==> config.mk <==
export PLATFORM = ihp-sg13g2
export DESIGN_NAME = unified_mem_arbiter
export DESIGN_NICKNAME = d
export VERILOG_FILES = /design/src/rtl/riscv_pkg.sv /design/src/rtl/arb_grant_select.sv /design/src/rtl/unified_mem_arbiter.sv
export SDC_FILE = /design/constraint.sdc
export NUM_CORES = 1
export LEC_CHECK = 0
export ABC_AREA = 1
export BUFFER_PORTS_ARGS = -buffer_cell sg13g2_buf_2
export CAP_MARGIN = 20
export CORE_AREA = 20 20 181 184
export DETAILED_ROUTE_END_ITERATION = 8
export DIE_AREA = 0 0 201 204
export HOLD_SLACK_MARGIN = 0.05
export PLACE_DENSITY = 0.8
export SYNTH_ARGS = -nofsm -noshare
export SYNTH_HDL_FRONTEND = slang
export SYNTH_SLANG_ARGS = --single-unit
==> constraint.sdc <==
create_clock -name clk -period 1.2 [get_ports clk]
set_input_delay 0.18 -clock clk [delete_from_list [all_inputs] [get_ports clk]]
set_output_delay 0.18 -clock clk [all_outputs]
set_load 0.005 [all_outputs]
==> src/rtl/riscv_pkg.sv <==
// Shared types and constants for the unified memory arbiter.
package riscv_pkg;

    // Arbiter transaction phases.
    typedef enum logic [1:0] {
        ARB_IDLE  = 2'd0,
        ARB_ISSUE = 2'd1,
        ARB_WAIT  = 2'd2,
        ARB_RESP  = 2'd3
    } arb_state_e;

    // Which requester owns the transaction in flight.
    typedef enum logic [1:0] {
        GRANT_NONE = 2'd0,
        GRANT_IF   = 2'd1,
        GRANT_DATA = 2'd2
    } arb_grant_e;

    // Instruction fetches always read a whole word.
    localparam logic [3:0] MEM_BE_FULL = 4'hF;

    // Bits needed to hold a counter that runs from 0 up to max_val.
    function automatic int cnt_width(input int max_val);
        return (max_val < 2) ? 1 : $clog2(max_val + 1);
    endfunction

endpackage

==> src/rtl/arb_grant_select.sv <==
// Winner selection between fetch and data requesters, with the
// starvation counter that bounds how long a pending fetch can wait.
module arb_grant_select
    import riscv_pkg::*;
#(
    parameter int STARVE_LIMIT = 4
) (
    input  logic       clk,
    input  logic       rst,
    input  logic       idle,
    input  logic       if_valid,
    input  logic       d_valid,
    output arb_grant_e grant
);

    localparam int SCW = cnt_width(STARVE_LIMIT);
    localparam logic [SCW-1:0] STARVE_MAX = SCW'(STARVE_LIMIT);

    logic [SCW-1:0] starve_cnt;
    logic           starve_hit;

    assign starve_hit = (starve_cnt == STARVE_MAX);

    // Pick the winner: data has priority unless fetch has been starved long enough.
    always_comb begin
        grant = GRANT_NONE;
        if (!rst && idle) begin
            if (if_valid && d_valid) begin
                grant = starve_hit ? GRANT_IF : GRANT_DATA;
            end else if (if_valid) begin
                grant = GRANT_IF;
            end else if (d_valid) begin
                grant = GRANT_DATA;
            end
        end
    end

    // Count data grants that were taken while a fetch was left waiting.
    always_ff @(posedge clk) begin
        if (rst) begin
            starve_cnt <= '0;
        end else if (grant == GRANT_IF) begin
            starve_cnt <= '0;
        end else if (grant == GRANT_DATA && if_valid && !starve_hit) begin
            starve_cnt <= starve_cnt + SCW'(1);
        end
    end

endmodule

==> src/rtl/unified_mem_arbiter.sv <==
// Single-port unified memory arbiter for the multi-cycle core: one
// transaction at a time, fixed read latency, one-cycle response pulse.
module unified_mem_arbiter
    import riscv_pkg::*;
#(
    parameter int XLEN         = 32,
    parameter int MEM_LATENCY  = 2,
    parameter int STARVE_LIMIT = 4
) (
    input  logic            clk,
    input  logic            rst,

    input  logic            if_req_valid,
    output logic            if_req_ready,
    input  logic [XLEN-1:0] if_req_addr,
    output logic            if_rsp_valid,
    output logic [XLEN-1:0] if_rsp_data,

    input  logic            d_req_valid,
    output logic            d_req_ready,
    input  logic [XLEN-1:0] d_req_addr,
    input  logic            d_req_we,
    input  logic [XLEN-1:0] d_req_wdata,
    input  logic [3:0]      d_req_be,
    output logic            d_rsp_valid,
    output logic [XLEN-1:0] d_rsp_data,

    output logic            mem_en,
    output logic            mem_we,
    output logic [XLEN-1:0] mem_addr,
    output logic [XLEN-1:0] mem_wdata,
    output logic [3:0]      mem_be,
    input  logic [XLEN-1:0] mem_rdata
);

    localparam int WCW = cnt_width(MEM_LATENCY);
    localparam logic [WCW-1:0] WAIT_LOAD = WCW'(MEM_LATENCY);
    localparam logic [WCW-1:0] WAIT_ONE  = WCW'(1);

    arb_state_e     state;
    arb_grant_e     grant;
    arb_grant_e     grant_q;
    logic [WCW-1:0] wait_cnt;

    arb_grant_select #(
        .STARVE_LIMIT (STARVE_LIMIT)
    ) u_grant_select (
        .clk      (clk),
        .rst      (rst),
        .idle     (state == ARB_IDLE),
        .if_valid (if_req_valid),
        .d_valid  (d_req_valid),
        .grant    (grant)
    );

    // Only the chosen requester sees ready; the grant is already idle- and reset-qualified.
    always_comb begin
        if_req_ready = (grant == GRANT_IF);
        d_req_ready  = (grant == GRANT_DATA);
    end

    // Transaction FSM; the memory strobe and response pulses are registered outputs.
    always_ff @(posedge clk) begin
        if (rst) begin
            state        <= ARB_IDLE;
            grant_q      <= GRANT_NONE;
            wait_cnt     <= '0;
            mem_en       <= 1'b0;
            mem_we       <= 1'b0;
            mem_addr     <= '0;
            mem_wdata    <= '0;
            mem_be       <= '0;
            if_rsp_valid <= 1'b0;
            if_rsp_data  <= '0;
            d_rsp_valid  <= 1'b0;
            d_rsp_data   <= '0;
        end else begin
            mem_en       <= 1'b0;
            if_rsp_valid <= 1'b0;
            d_rsp_valid  <= 1'b0;
            case (state)
                ARB_IDLE: begin
                    if (grant != GRANT_NONE) begin
                        grant_q <= grant;
                        mem_en  <= 1'b1;
                        state   <= ARB_ISSUE;
                        if (grant == GRANT_IF) begin
                            mem_addr  <= if_req_addr;
                            mem_we    <= 1'b0;
                            mem_wdata <= '0;
                            mem_be    <= MEM_BE_FULL;
                        end else begin
                            mem_addr  <= d_req_addr;
                            mem_we    <= d_req_we;
                            mem_wdata <= d_req_wdata;
                            mem_be    <= d_req_be;
                        end
                    end
                end
                ARB_ISSUE: begin
                    wait_cnt <= WAIT_LOAD;
                    state    <= ARB_WAIT;
                end
                ARB_WAIT: begin
                    wait_cnt <= wait_cnt - WAIT_ONE;
                    if (wait_cnt == WAIT_ONE) begin
                        state <= ARB_RESP;
                        if (grant_q == GRANT_IF) begin
                            if_rsp_valid <= 1'b1;
                            if_rsp_data  <= mem_rdata;
                        end else begin
                            d_rsp_valid <= 1'b1;
                            d_rsp_data  <= mem_we ? '0 : mem_rdata;
                        end
                    end
                end
                ARB_RESP: begin
                    state <= ARB_IDLE;
                end
                default: begin
                    state <= ARB_IDLE;
                end
            endcase
        end
    end

endmodule

Word level (Yosys, flattened, before mapping)
Index checks and enable logic that the tools add are counted.

Register bits: 145. Latch bits: 0. RAM bits: 0. Memory bits (read-only): 0. Input bits: 137. Memories kept: 0.

$add $sub $neg: 2. Multipliers: 0. Divide/modulo/power cells: 0. Order comparisons: 0. Equal/unequal tests: 10. Shift operators: 0. Multiplexer cells: 17. Bitwise gates (word level): 4. Reduce and logical (&&, ||, !) cells: 16.

Operator list (number): 32-bit 2-to-1 mux (3); 2-bit 2-to-1 mux (7); 2-bit by 1-bit equality test with 1-bit output, second input constant (4); 2-bit case mux with 4 select lines (1); 2-bit equality test, second input constant (3); 3-bit AND reduction (2); 1-bit logical AND (4); 1-bit 2-to-1 mux (4); 4-bit 2-to-1 mux (1); 2-bit inequality test, second input constant (2); 1-bit inverter (4); 2-bit case mux with 2 select lines (1); 2-bit AND reduction (2); 2-bit nonzero test (2); 2-bit OR reduction (2); 3-bit by 1-bit adder with 3-bit output, second input constant (1); 3-bit equality test, second input constant (1); 3-bit OR reduction (1); 1-bit logical NOT (2); 2-bit logical NOT (1); 2-bit by 1-bit subtractor with 2-bit output, second input constant (1).

Longest topological paths before layout
Gate-level depths: netlist of the first run.

Word-level depth: 7. Gate-level depth with buffers: 11. Mapped depth without buffers: 8.

Modules after synthesis
Synthesis of the first run repeated with hierarchy kept, for this count alone.

Cells, all modules: 917. Area, all modules: 13569.9 um^2.

Modules (own cells, without submodules): unified_mem_arbiter (times used 1, cells an instance 887, area an instance 13179.8 um^2, sequential area each 6956.4 um^2); arb_grant_select (times used 1, cells an instance 30, area an instance 390.1 um^2, sequential area each 147.0 um^2).

Worst setup path after synthesis of the first run
No wires, ideal clock.

Path kind: input port to flip-flop. From: in rst. To: reg mem_wdata[10]. Arrival: 901 ps. Required time: 1079 ps. Path slack: 178 ps. Stages: 11. Path buffers: 5. Cells stage by stage: buf_4 > nor2_2 > nand2_2 > nor2_2 > buf_8 > nand2_2 > buf_8 > nand2_2 > buf_8 > buf_8 > nor3_2.

Cells in the longest elaborated chain, start to end: 5. Elaborated cells between the ends (all ways): 7. Classes of those cells: 1 x eq/ne; 2 x mux; 4 x reduce/logical.

Ends and longest elaborated chain: start: declaration (RTL line unified_mem_arbiter.sv:11) `input logic rst,`; 1-bit logical NOT (RTL line arb_grant_select.sv:27) `if (!rst && idle) begin`; 1-bit logical AND (RTL line arb_grant_select.sv:27); 2-bit 2-to-1 mux (RTL line arb_grant_select.sv:27); 2-bit by 1-bit equality test with 1-bit output / 2-bit nonzero test (equally long branches) (RTL line unified_mem_arbiter.sv:87, unified_mem_arbiter.sv:83); 32-bit 2-to-1 mux / 2-bit AND reduction (equally long branches); end signal: assignment (RTL line unified_mem_arbiter.sv:95) `mem_wdata <= d_req_wdata;`; end: declaration (RTL line unified_mem_arbiter.sv:31) `output logic [XLEN-1:0] mem_wdata,`.

Parallel ways exist; a longest one is shown, timed or not. A chain may end at the register's enable or synchronous reset.

Final worst setup path of the first run
From: reg state[0]. To: out if_req_ready.

Cells in the longest elaborated chain, start to end: 4.

Ends and longest elaborated chain: start: declaration (RTL line unified_mem_arbiter.sv:40) `arb_state_e state;`; start signal: assignment (RTL line unified_mem_arbiter.sv:65) `state <= ARB_IDLE;`; start signal: assignment (RTL line unified_mem_arbiter.sv:86) `state <= ARB_ISSUE;`; start signal: assignment (RTL line unified_mem_arbiter.sv:102) `state <= ARB_WAIT;`; 2-bit logical NOT (RTL line unified_mem_arbiter.sv:50) `.idle (state == ARB_IDLE),`; 1-bit logical AND (RTL line arb_grant_select.sv:27); 2-bit 2-to-1 mux (RTL line arb_grant_select.sv:27); 2-bit by 1-bit equality test with 1-bit output (RTL line unified_mem_arbiter.sv:58) `if_req_ready = (grant == GRANT_IF);`; end: declaration (RTL line unified_mem_arbiter.sv:14) `output logic if_req_ready,`.

Every way passes these cells.

==> qor.csv, run 1 <==
stage,metric,value,unit
cts,cts.path.max_buffers,3,
placed_design,post-place-ws,0.00622,ns
placed_design,hpwl,25000,um
cts,clk_pin_slew,0.03,ns
power,p_per_area,730,nW/um^2
routing,drt_pass1_iterations,5,
sta,drv_slew,0,
cts,cts_made_buffers,49,
power,switchingPower,2670,uW
sta,max_slew_margin,93.0,%
cells_and_area,multi_input_area,4600,um^2
floorplan,ioPinCount,275,
placed_design,port_buffers,274,
critical_path,worstSetupPathType,reg -> out,
power,ir_worst_vdd,16.0,mV
sta,fin_skew,0.00668,ns
power,seq_power_share,48.8,%
cts,insertion_delay,0.37,ns
synthesis,ys_types,22,
synthesis,ys_ff_latch,145,
routing,routedWlPerCell,25.6,um
cells_and_area,diodes,0,
placed_design,dpl.cell_count,1258,
critical_path,required,1.02,ns
cells_and_area,layout.cells.non_filler,1420,
floorplan,start_util,50.0,%
sta,drv_fanout,1,
sta,worst_pin_slew,0.175,ns
power,switching_share,18.4,%
sta,finalSetupViolCount,8,
synthesis,avgSynthCellArea,16.1,um^2
cts,cts_tree,done,
sta,rsz0062_at_grt,true,
sta,setup_ws,-0.0623,ns
floorplan,taps,0,
sta,min_period_over_period,105,%
power,power_frac_comb,11.8,%
run_status,failed_checks,"max-fanout violations, negative setup slack",
cells_and_area,area_growth,55.4,%
synthesis,synthCells,794,
cells_and_area,nNetsFinal,1544,
grt,grt_max_degree,17,
critical_path,worstPathArrival,1.08,ns
grt,track_usage,11.2,%
power,clockPowerShare,39.4,%
grt,first_global_vias,7387,
cts,htree_levels,5,
sta,finalSetupTns,-0.162,ns
hold_path,hold_class,in -> reg,
synthesis,synth_area,12800,um^2
grt,antenna_found_initial,0,
floorplan,die_h,204,um
critical_path,end_kind,primary output,
routing,drc,0,
power,p_leak,0.541,uW
run_status,status,"complete, but fails checks",
routing,drt-initial-drc-count,536,
job,maxCapViolations,0,
cells_and_area,fill_cells,985,
sta,hold_viol,0,
floorplan,dieArea,41000,um^2
routing,highest_layer,Metal4,
routing,wl_metal3,15100,um
critical_path,cp_max_fo,2,
cells_and_area,layout-drive-gt1-share,30.7,%
cells_and_area,regArea,7110,um^2
routing,avgViaCountPerCell,5.20,
critical_path,critPathLaunchType,register,
routing,ant_nets,0,
routing,routed_wl,36400,um
grt,grt_pass1_wl,52000,um
routing,wl_metal4,1770,um
routing,vias,7385,
cts,cts_root_buffer,buf_8,
floorplan,die_x,201,um
routing,wirelength_metal2,19500,um
placed_design,gp_congestion,0.594,
power,internal-power,11800,uW
sta,clock.fmax,792,MHz
floorplan,core-area,25500,um^2
grt,overflow,0,
synthesis,synth-seq-area-share,55.6,%
synthesis,ys_warn_count,1,
floorplan,rows,42,
sta,finalWorstPathRequiredPeriod,1.26,ns
cts,cts.sinks,145,
power,power.total,14500,uW
## repair_timing
| action | CTS | global route |
|---|---|---|
| endpoints found under the setup margin | 3 | 109 |
| endpoints found under the hold margin | 102 | 1 |
| setup buffers | 9 | 17 |
| gates resized for setup | 15 | 69 |
| pin swaps | 4 | 5 |
| hold buffers | 71 | 1 |
## final timing paths
path	end	slack, ns	startpoint	cells past startpoint
worst min register to register	if_rsp_data[16]$_SDFFE_PP0P_	0.29	if_rsp_data[16]$_SDFFE_PP0P_	2
worst max register to register	mem_wdata[0]$_SDFFE_PP0P_	-0.02	state[0]$_SDFFE_PP0P_	9
worst max-delay path	if_req_ready	-0.06	state[0]$_SDFFE_PP0P_	8
worst min-delay path	mem_addr[4]$_SDFFE_PP0P_	0.06	d_req_addr[4]	4
## layout make-up
cell class | instances | area share [%]
Sequential cell | 145 | 35.8
Tie cell | 145 | 5.30
Inverter | 80 | 2.32
Clock buffer | 49 | 7.58
Multi-Input combinational cell | 507 | 23.2
Timing Repair Buffer | 479 | 25.4
Clock inverter | 15 | 0.411
## registers in the layout, summed over array words and instances (netlist names)
register                   flops
if_rsp_data                   32
mem_addr                      32
mem_en                         1
mem_be                         4
d_rsp_valid                    1
mem_we                         1
mem_wdata                     32
if_rsp_valid                   1
wait_cnt                       2
grant_q                        2
state                          2
u_grant_select.starve_cnt      3
d_rsp_data                    32
## layout by cell type, fill, tap and decap left out, types with 20 or more instances in the layout
cell type        n
buf_8           45
o21ai_1         38
inv_1           91
buf_2          310
dlygate4sd3_1   72
buf_1           69
nand3_1         64
dfrbpq_1       144
nand2_1        105
a21oi_1         71
nor2_1          64
nand3b_1        31
nor3_1          20
tiehi          145
nor2b_1         67
## cells in the mapped netlist
library cell,n,share of area (%)
nand3_1,64,4.5
nor2_1,76,4.3
buf_1,20,1.1
and2_1,1,0.071
dfrbpq_1,145,56
nor2_2,5,0.43
buf_2,25,1.8
buf_8,13,2.4
a21oi_2,1,0.11
buf_4,3,0.34
inv_4,2,0.17
nor3_2,10,1.3
nor3_1,27,1.9
nor2b_1,69,4.9
o21ai_1,38,2.7
inv_1,78,3.3
tiehi,1,0.057
xnor2_1,2,0.23
nand2_1,106,6.0
nand3b_1,31,3.1
nand2_2,4,0.34
a21oi_1,73,5.2
## layer usage
metal	vias up	track usage, %
Metal1	3748	-
Metal2	3352	29.0
Metal3	285	16.9
Metal4	0	0.0957
Metal5	-	0
## power groups by stage
| stage | logic [uW] | registers, uW | clock network (uW) |
|---|---|---|---|
| 5_1_grt | 1860 | 7100 | 6000 |
| 4_1_cts | 1520 | 7070 | 5760 |
| 6_report | 1700 | 7080 | 5710 |
| 3_3_place_gp | 1300 | 7110 | 0 |
| 3_5_place_dp | 1330 | 7120 | 0 |
| 2_1_floorplan | 762 | 7100 | 0 |
## through the flow
step / hold slack, ns / utilization (%) / instance area (um^2)
6_report: 0.0635 / 77.7 / 19800
5_1_grt: 0.0528 / 77.7 / 19800
4_1_cts: 0.0508 / 76.0 / 19400
3_5_place_dp: 0.279 / 64.6 / 16500
3_3_place_gp: 0.275 / 64.6 / 16500
2_1_floorplan: 0.273 / - / 13800
## worst max-delay path, cell delays in order (launching register included)
cell and delay, ns:
dfrbpq_2 0.19, nor2_2 0.08, nand2_2 0.07, nor2_2 0.07, nand2_2 0.07, buf_8 0.09, buf_16 0.07, inv_8 0.02
buf_8 0.06
## cell families (layout without fill, tap and decap cells)
logic type	after synthesis	in the layout	synth area share [%]
flops	145	145	55.6
simple gates	393	393	26.9
compound gates	112	112	8.00
other cells	1	145	0.0569
buf+inv	141	623	9.15
xor+xnor	2	2	0.227
Note: power is estimated with default switching activity, not from simulation.
==> run 2, diff against run 1 <==
==> constraint.sdc (replaced) <==
create_clock -name clk -period 1.2 [get_ports clk]
set_input_delay 0.18 -clock clk [delete_from_list [all_inputs] [get_ports clk]]
set_output_delay 0.18 -clock clk [all_outputs]
set_load 0.02 [all_outputs]
==> run 2 against run 1 <==
Net effect:
- the run still ends with max-fanout violations, negative setup slack unresolved
- flip-flop and latch count unchanged
- count of clock-buffer cells in the layout unchanged
- non-clock buffer count down 3
- first-iteration DRC count down 17%
- global-route usage up 0.052 points
- via count down 1.7%
- clock skew about the same
- power up 1.5%
- largest power group unchanged
==> qor.csv, run 2 (synthesis gave the netlist of run 1 again) <==
stage,metric,value,unit,change
run_status,status,"complete, but fails checks",,unchanged
run_status,failed_checks,"max-fanout violations, negative setup slack",,unchanged
routing,vias,7260,,was 7385
cts,cts.sinks,145,,unchanged
sta,max_slew_margin,91.9,%,was 93.0%
power,p_per_area,740,nW/um^2,was 730 nW/um^2
grt,antenna_found_initial,0,,unchanged
floorplan,start_util,50.0,%,unchanged
sta,setup_ws,-0.0386,ns,was -0.0623 ns
cts,cts_tree,done,,unchanged
placed_design,dpl.cell_count,1264,,was 1258
critical_path,reg2regPathDepth,10,,was 9
job,maxCapViolations,0,,unchanged
critical_path,startpoint,state[0]$_SDFFE_PP0P_,,unchanged
cells_and_area,diodes,0,,unchanged
cells_and_area,regArea,7110,um^2,about the same
routing,avgViaCountPerCell,5.12,,was 5.20
cts,insertion_delay,0.37,ns,about the same
cells_and_area,multi_input_area,4560,um^2,was 4600 um^2
power,power.total,14700,uW,was 14500 uW
sta,drv_slew,0,,unchanged
critical_path,worstPathArrival,1.06,ns,was 1.08 ns
critical_path,end_kind,primary output,,unchanged
sta,fin_skew,0.00704,ns,was 0.00668 ns
sta,clock.fmax,807,MHz,was 792 MHz
cells_and_area,fill_cells,986,,was 985
critical_path,reg2reg_to,mem_addr[11]$_SDFFE_PP0P_,,was mem_wdata[0]$_SDFFE_PP0P_
critical_path,r2r_slack,0.01,ns,was -0.02 ns
sta,min_period_over_period,103,%,was 105%
cells_and_area,final_common_cell,buf_2,,unchanged
placed_design,place_area,16600,um^2,was 16500 um^2
routing,routedWlPerCell,25.5,um,was 25.6 um
grt,track_usage,11.3,%,was 11.2%
sta,finalSetupViolCount,1,,was 8
sta,hold_slack,0.0657,ns,was 0.0635 ns
routing,ant_nets,0,,unchanged
grt,first_global_vias,7291,,was 7387
placed_design,port_buffers,274,,unchanged
floorplan,ioPinCount,275,,unchanged
power,p_leak,0.540,uW,was 0.541 uW
critical_path,cp_max_fo,3,,was 2
cells_and_area,final_cell_mix,"299 x buf_2, 145 x tiehi, 141 x dfrbpq_1",,"was 310 x buf_2, 145 x tiehi, 144 x dfrbpq_1"
floorplan,core-area,25500,um^2,unchanged
cts,cts_made_buffers,49,,unchanged
cells_and_area,design_area,19900,um^2,was 19800 um^2
placed_design,hpwl,24900,um,was 25000 um
hold_path,hold_depth,4,,unchanged
sta,finalWorstPathRequiredPeriod,1.24,ns,was 1.26 ns
cts,cts_root_buffer,buf_8,,unchanged
critical_path,required,1.02,ns,about the same
routing,routed_wl,36200,um,was 36400 um
critical_path,crit_end,if_req_ready,,unchanged
floorplan,rows,42,,unchanged
critical_path,worstSetupPathType,reg -> out,,unchanged
cells_and_area,layout.cells.non_filler,1417,,was 1420
placed_design,gp_congestion,0.597,,was 0.594
cts,htree_levels,5,,unchanged
grt,grt_pass1_wl,52100,um,was 52000 um
sta,worst_pin_slew,0.202,ns,was 0.175 ns
grt,overflow,0,,unchanged
sta,hold_viol,0,,unchanged
hold_path,hold_class,in -> reg,,unchanged
floorplan,die_x,201,um,unchanged
power,ir_worst_vdd,9.23,mV,was 16.0 mV
critical_path,r2r-start,state[0]$_SDFFE_PP0P_,,unchanged
cells_and_area,area_growth,55.7,%,was 55.4%
grt,grt_max_degree,17,,unchanged
cells_and_area,nNetsFinal,1541,,was 1544
routing,drc,0,,unchanged
floorplan,taps,0,,unchanged
cts,clk_pin_slew,0.03,ns,about the same
placed_design,post-place-ws,0.0163,ns,was 0.00622 ns
sta,rsz0062_at_grt,true,,unchanged
floorplan,dieArea,41000,um^2,unchanged
routing,drt-initial-drc-count,443,,was 536
routing,drt_pass1_iterations,4,,was 5
critical_path,critPathLaunchType,register,,unchanged
cells_and_area,layout-drive-gt1-share,30.3,%,was 30.7%
floorplan,die_h,204,um,unchanged
sta,drv_fanout,1,,unchanged
cts,cts.path.max_buffers,3,,unchanged
==> run 2: cell count changes in the layout (fill, tap and decap cells not counted), moves of 2 or more <==
| cell | before | now |
|---|---|---|
| nor3_1 | 20 | 23 |
| buf_8 | 45 | 52 |
| nor2_1 | 64 | 69 |
| a21oi_1 | 71 | 73 |
| dfrbpq_2 | 1 | 4 |
| nor2_2 | 17 | 12 |
| buf_2 | 310 | 299 |
| nor3_2 | 17 | 14 |
| nand2_2 | 5 | 8 |
| a21oi_2 | 3 | 1 |
| dfrbpq_1 | 144 | 141 |
| nand2_1 | 105 | 102 |
==> run 2: metrics by stage <==
| stage | util (%) | setup TNS (ns) |
|---|---|---|
| final | 77.9 | -0.0386 |
| after global placement | 65.0 | 0 |
| after detailed placement | 65.1 | 0 |
| after CTS | 76.3 | -0.0486 |
| after floorplan | - | 0 |
| after global routing | 77.9 | -1.44 |
==> run 2: per-layer routing <==
layer | up-vias | GRT usage [%] | wire length (um)
Metal5 | - | 0 | 0
Metal4 | 0 | 0.181 | 974
Metal3 | 213 | 17.0 | 14900
Metal2 | 3299 | 29.0 | 20300
Metal1 | 3748 | - | -
==> run 2: cell type report <==
type,count,share of cell area [%]
flip-flops and latches,145,35.8
repair buffers,476,25.7
multi-input cells,507,23.0
clock buffers,49,7.57
tie cells,145,5.29
inverters,80,2.34
clock inverters,15,0.411
==> run 2: worst min-delay path by stage <==
stage,endpoint,from
floorplan,grant_q[0]$_SDFFE_PP0P_,grant_q[0]$_SDFFE_PP0P_
detailed placement,if_rsp_data[30]$_SDFFE_PP0P_,if_rsp_data[30]$_SDFFE_PP0P_
global route,mem_addr[2]$_SDFFE_PP0P_,d_req_addr[2]
global placement,if_rsp_data[30]$_SDFFE_PP0P_,if_rsp_data[30]$_SDFFE_PP0P_
CTS,mem_addr[22]$_SDFFE_PP0P_,d_req_addr[22]
finish,mem_addr[7]$_SDFFE_PP0P_,d_req_addr[7]
==> run 2: critical path, stage by stage (launching register included) <==
cell and delay (ns):
dfrbpq_2 0.18, nor2_2 0.07, nand2_2 0.08, nor2_2 0.09, nand2_2 0.08, buf_8 0.09
inv_8 0.02, buf_8 0.06
==> run 2: timing repair <==
| action | in CTS | in global routing |
|---|---|---|
| resized for setup | 12 | 64 |
| setup buffers | 8 | 12 |
| hold endpoints to repair | 101 | 0 |
| hold buffers | 71 | 0 |
| setup endpoints to repair | 2 | 97 |
| pin swaps | 4 | 8 |
==> run 2: where the power goes <==
part           switching [uW]  total [uW]  internal (uW)
clock                    1760        5750           3990
sequential                121        7080           6960
combinational             958        1870            915
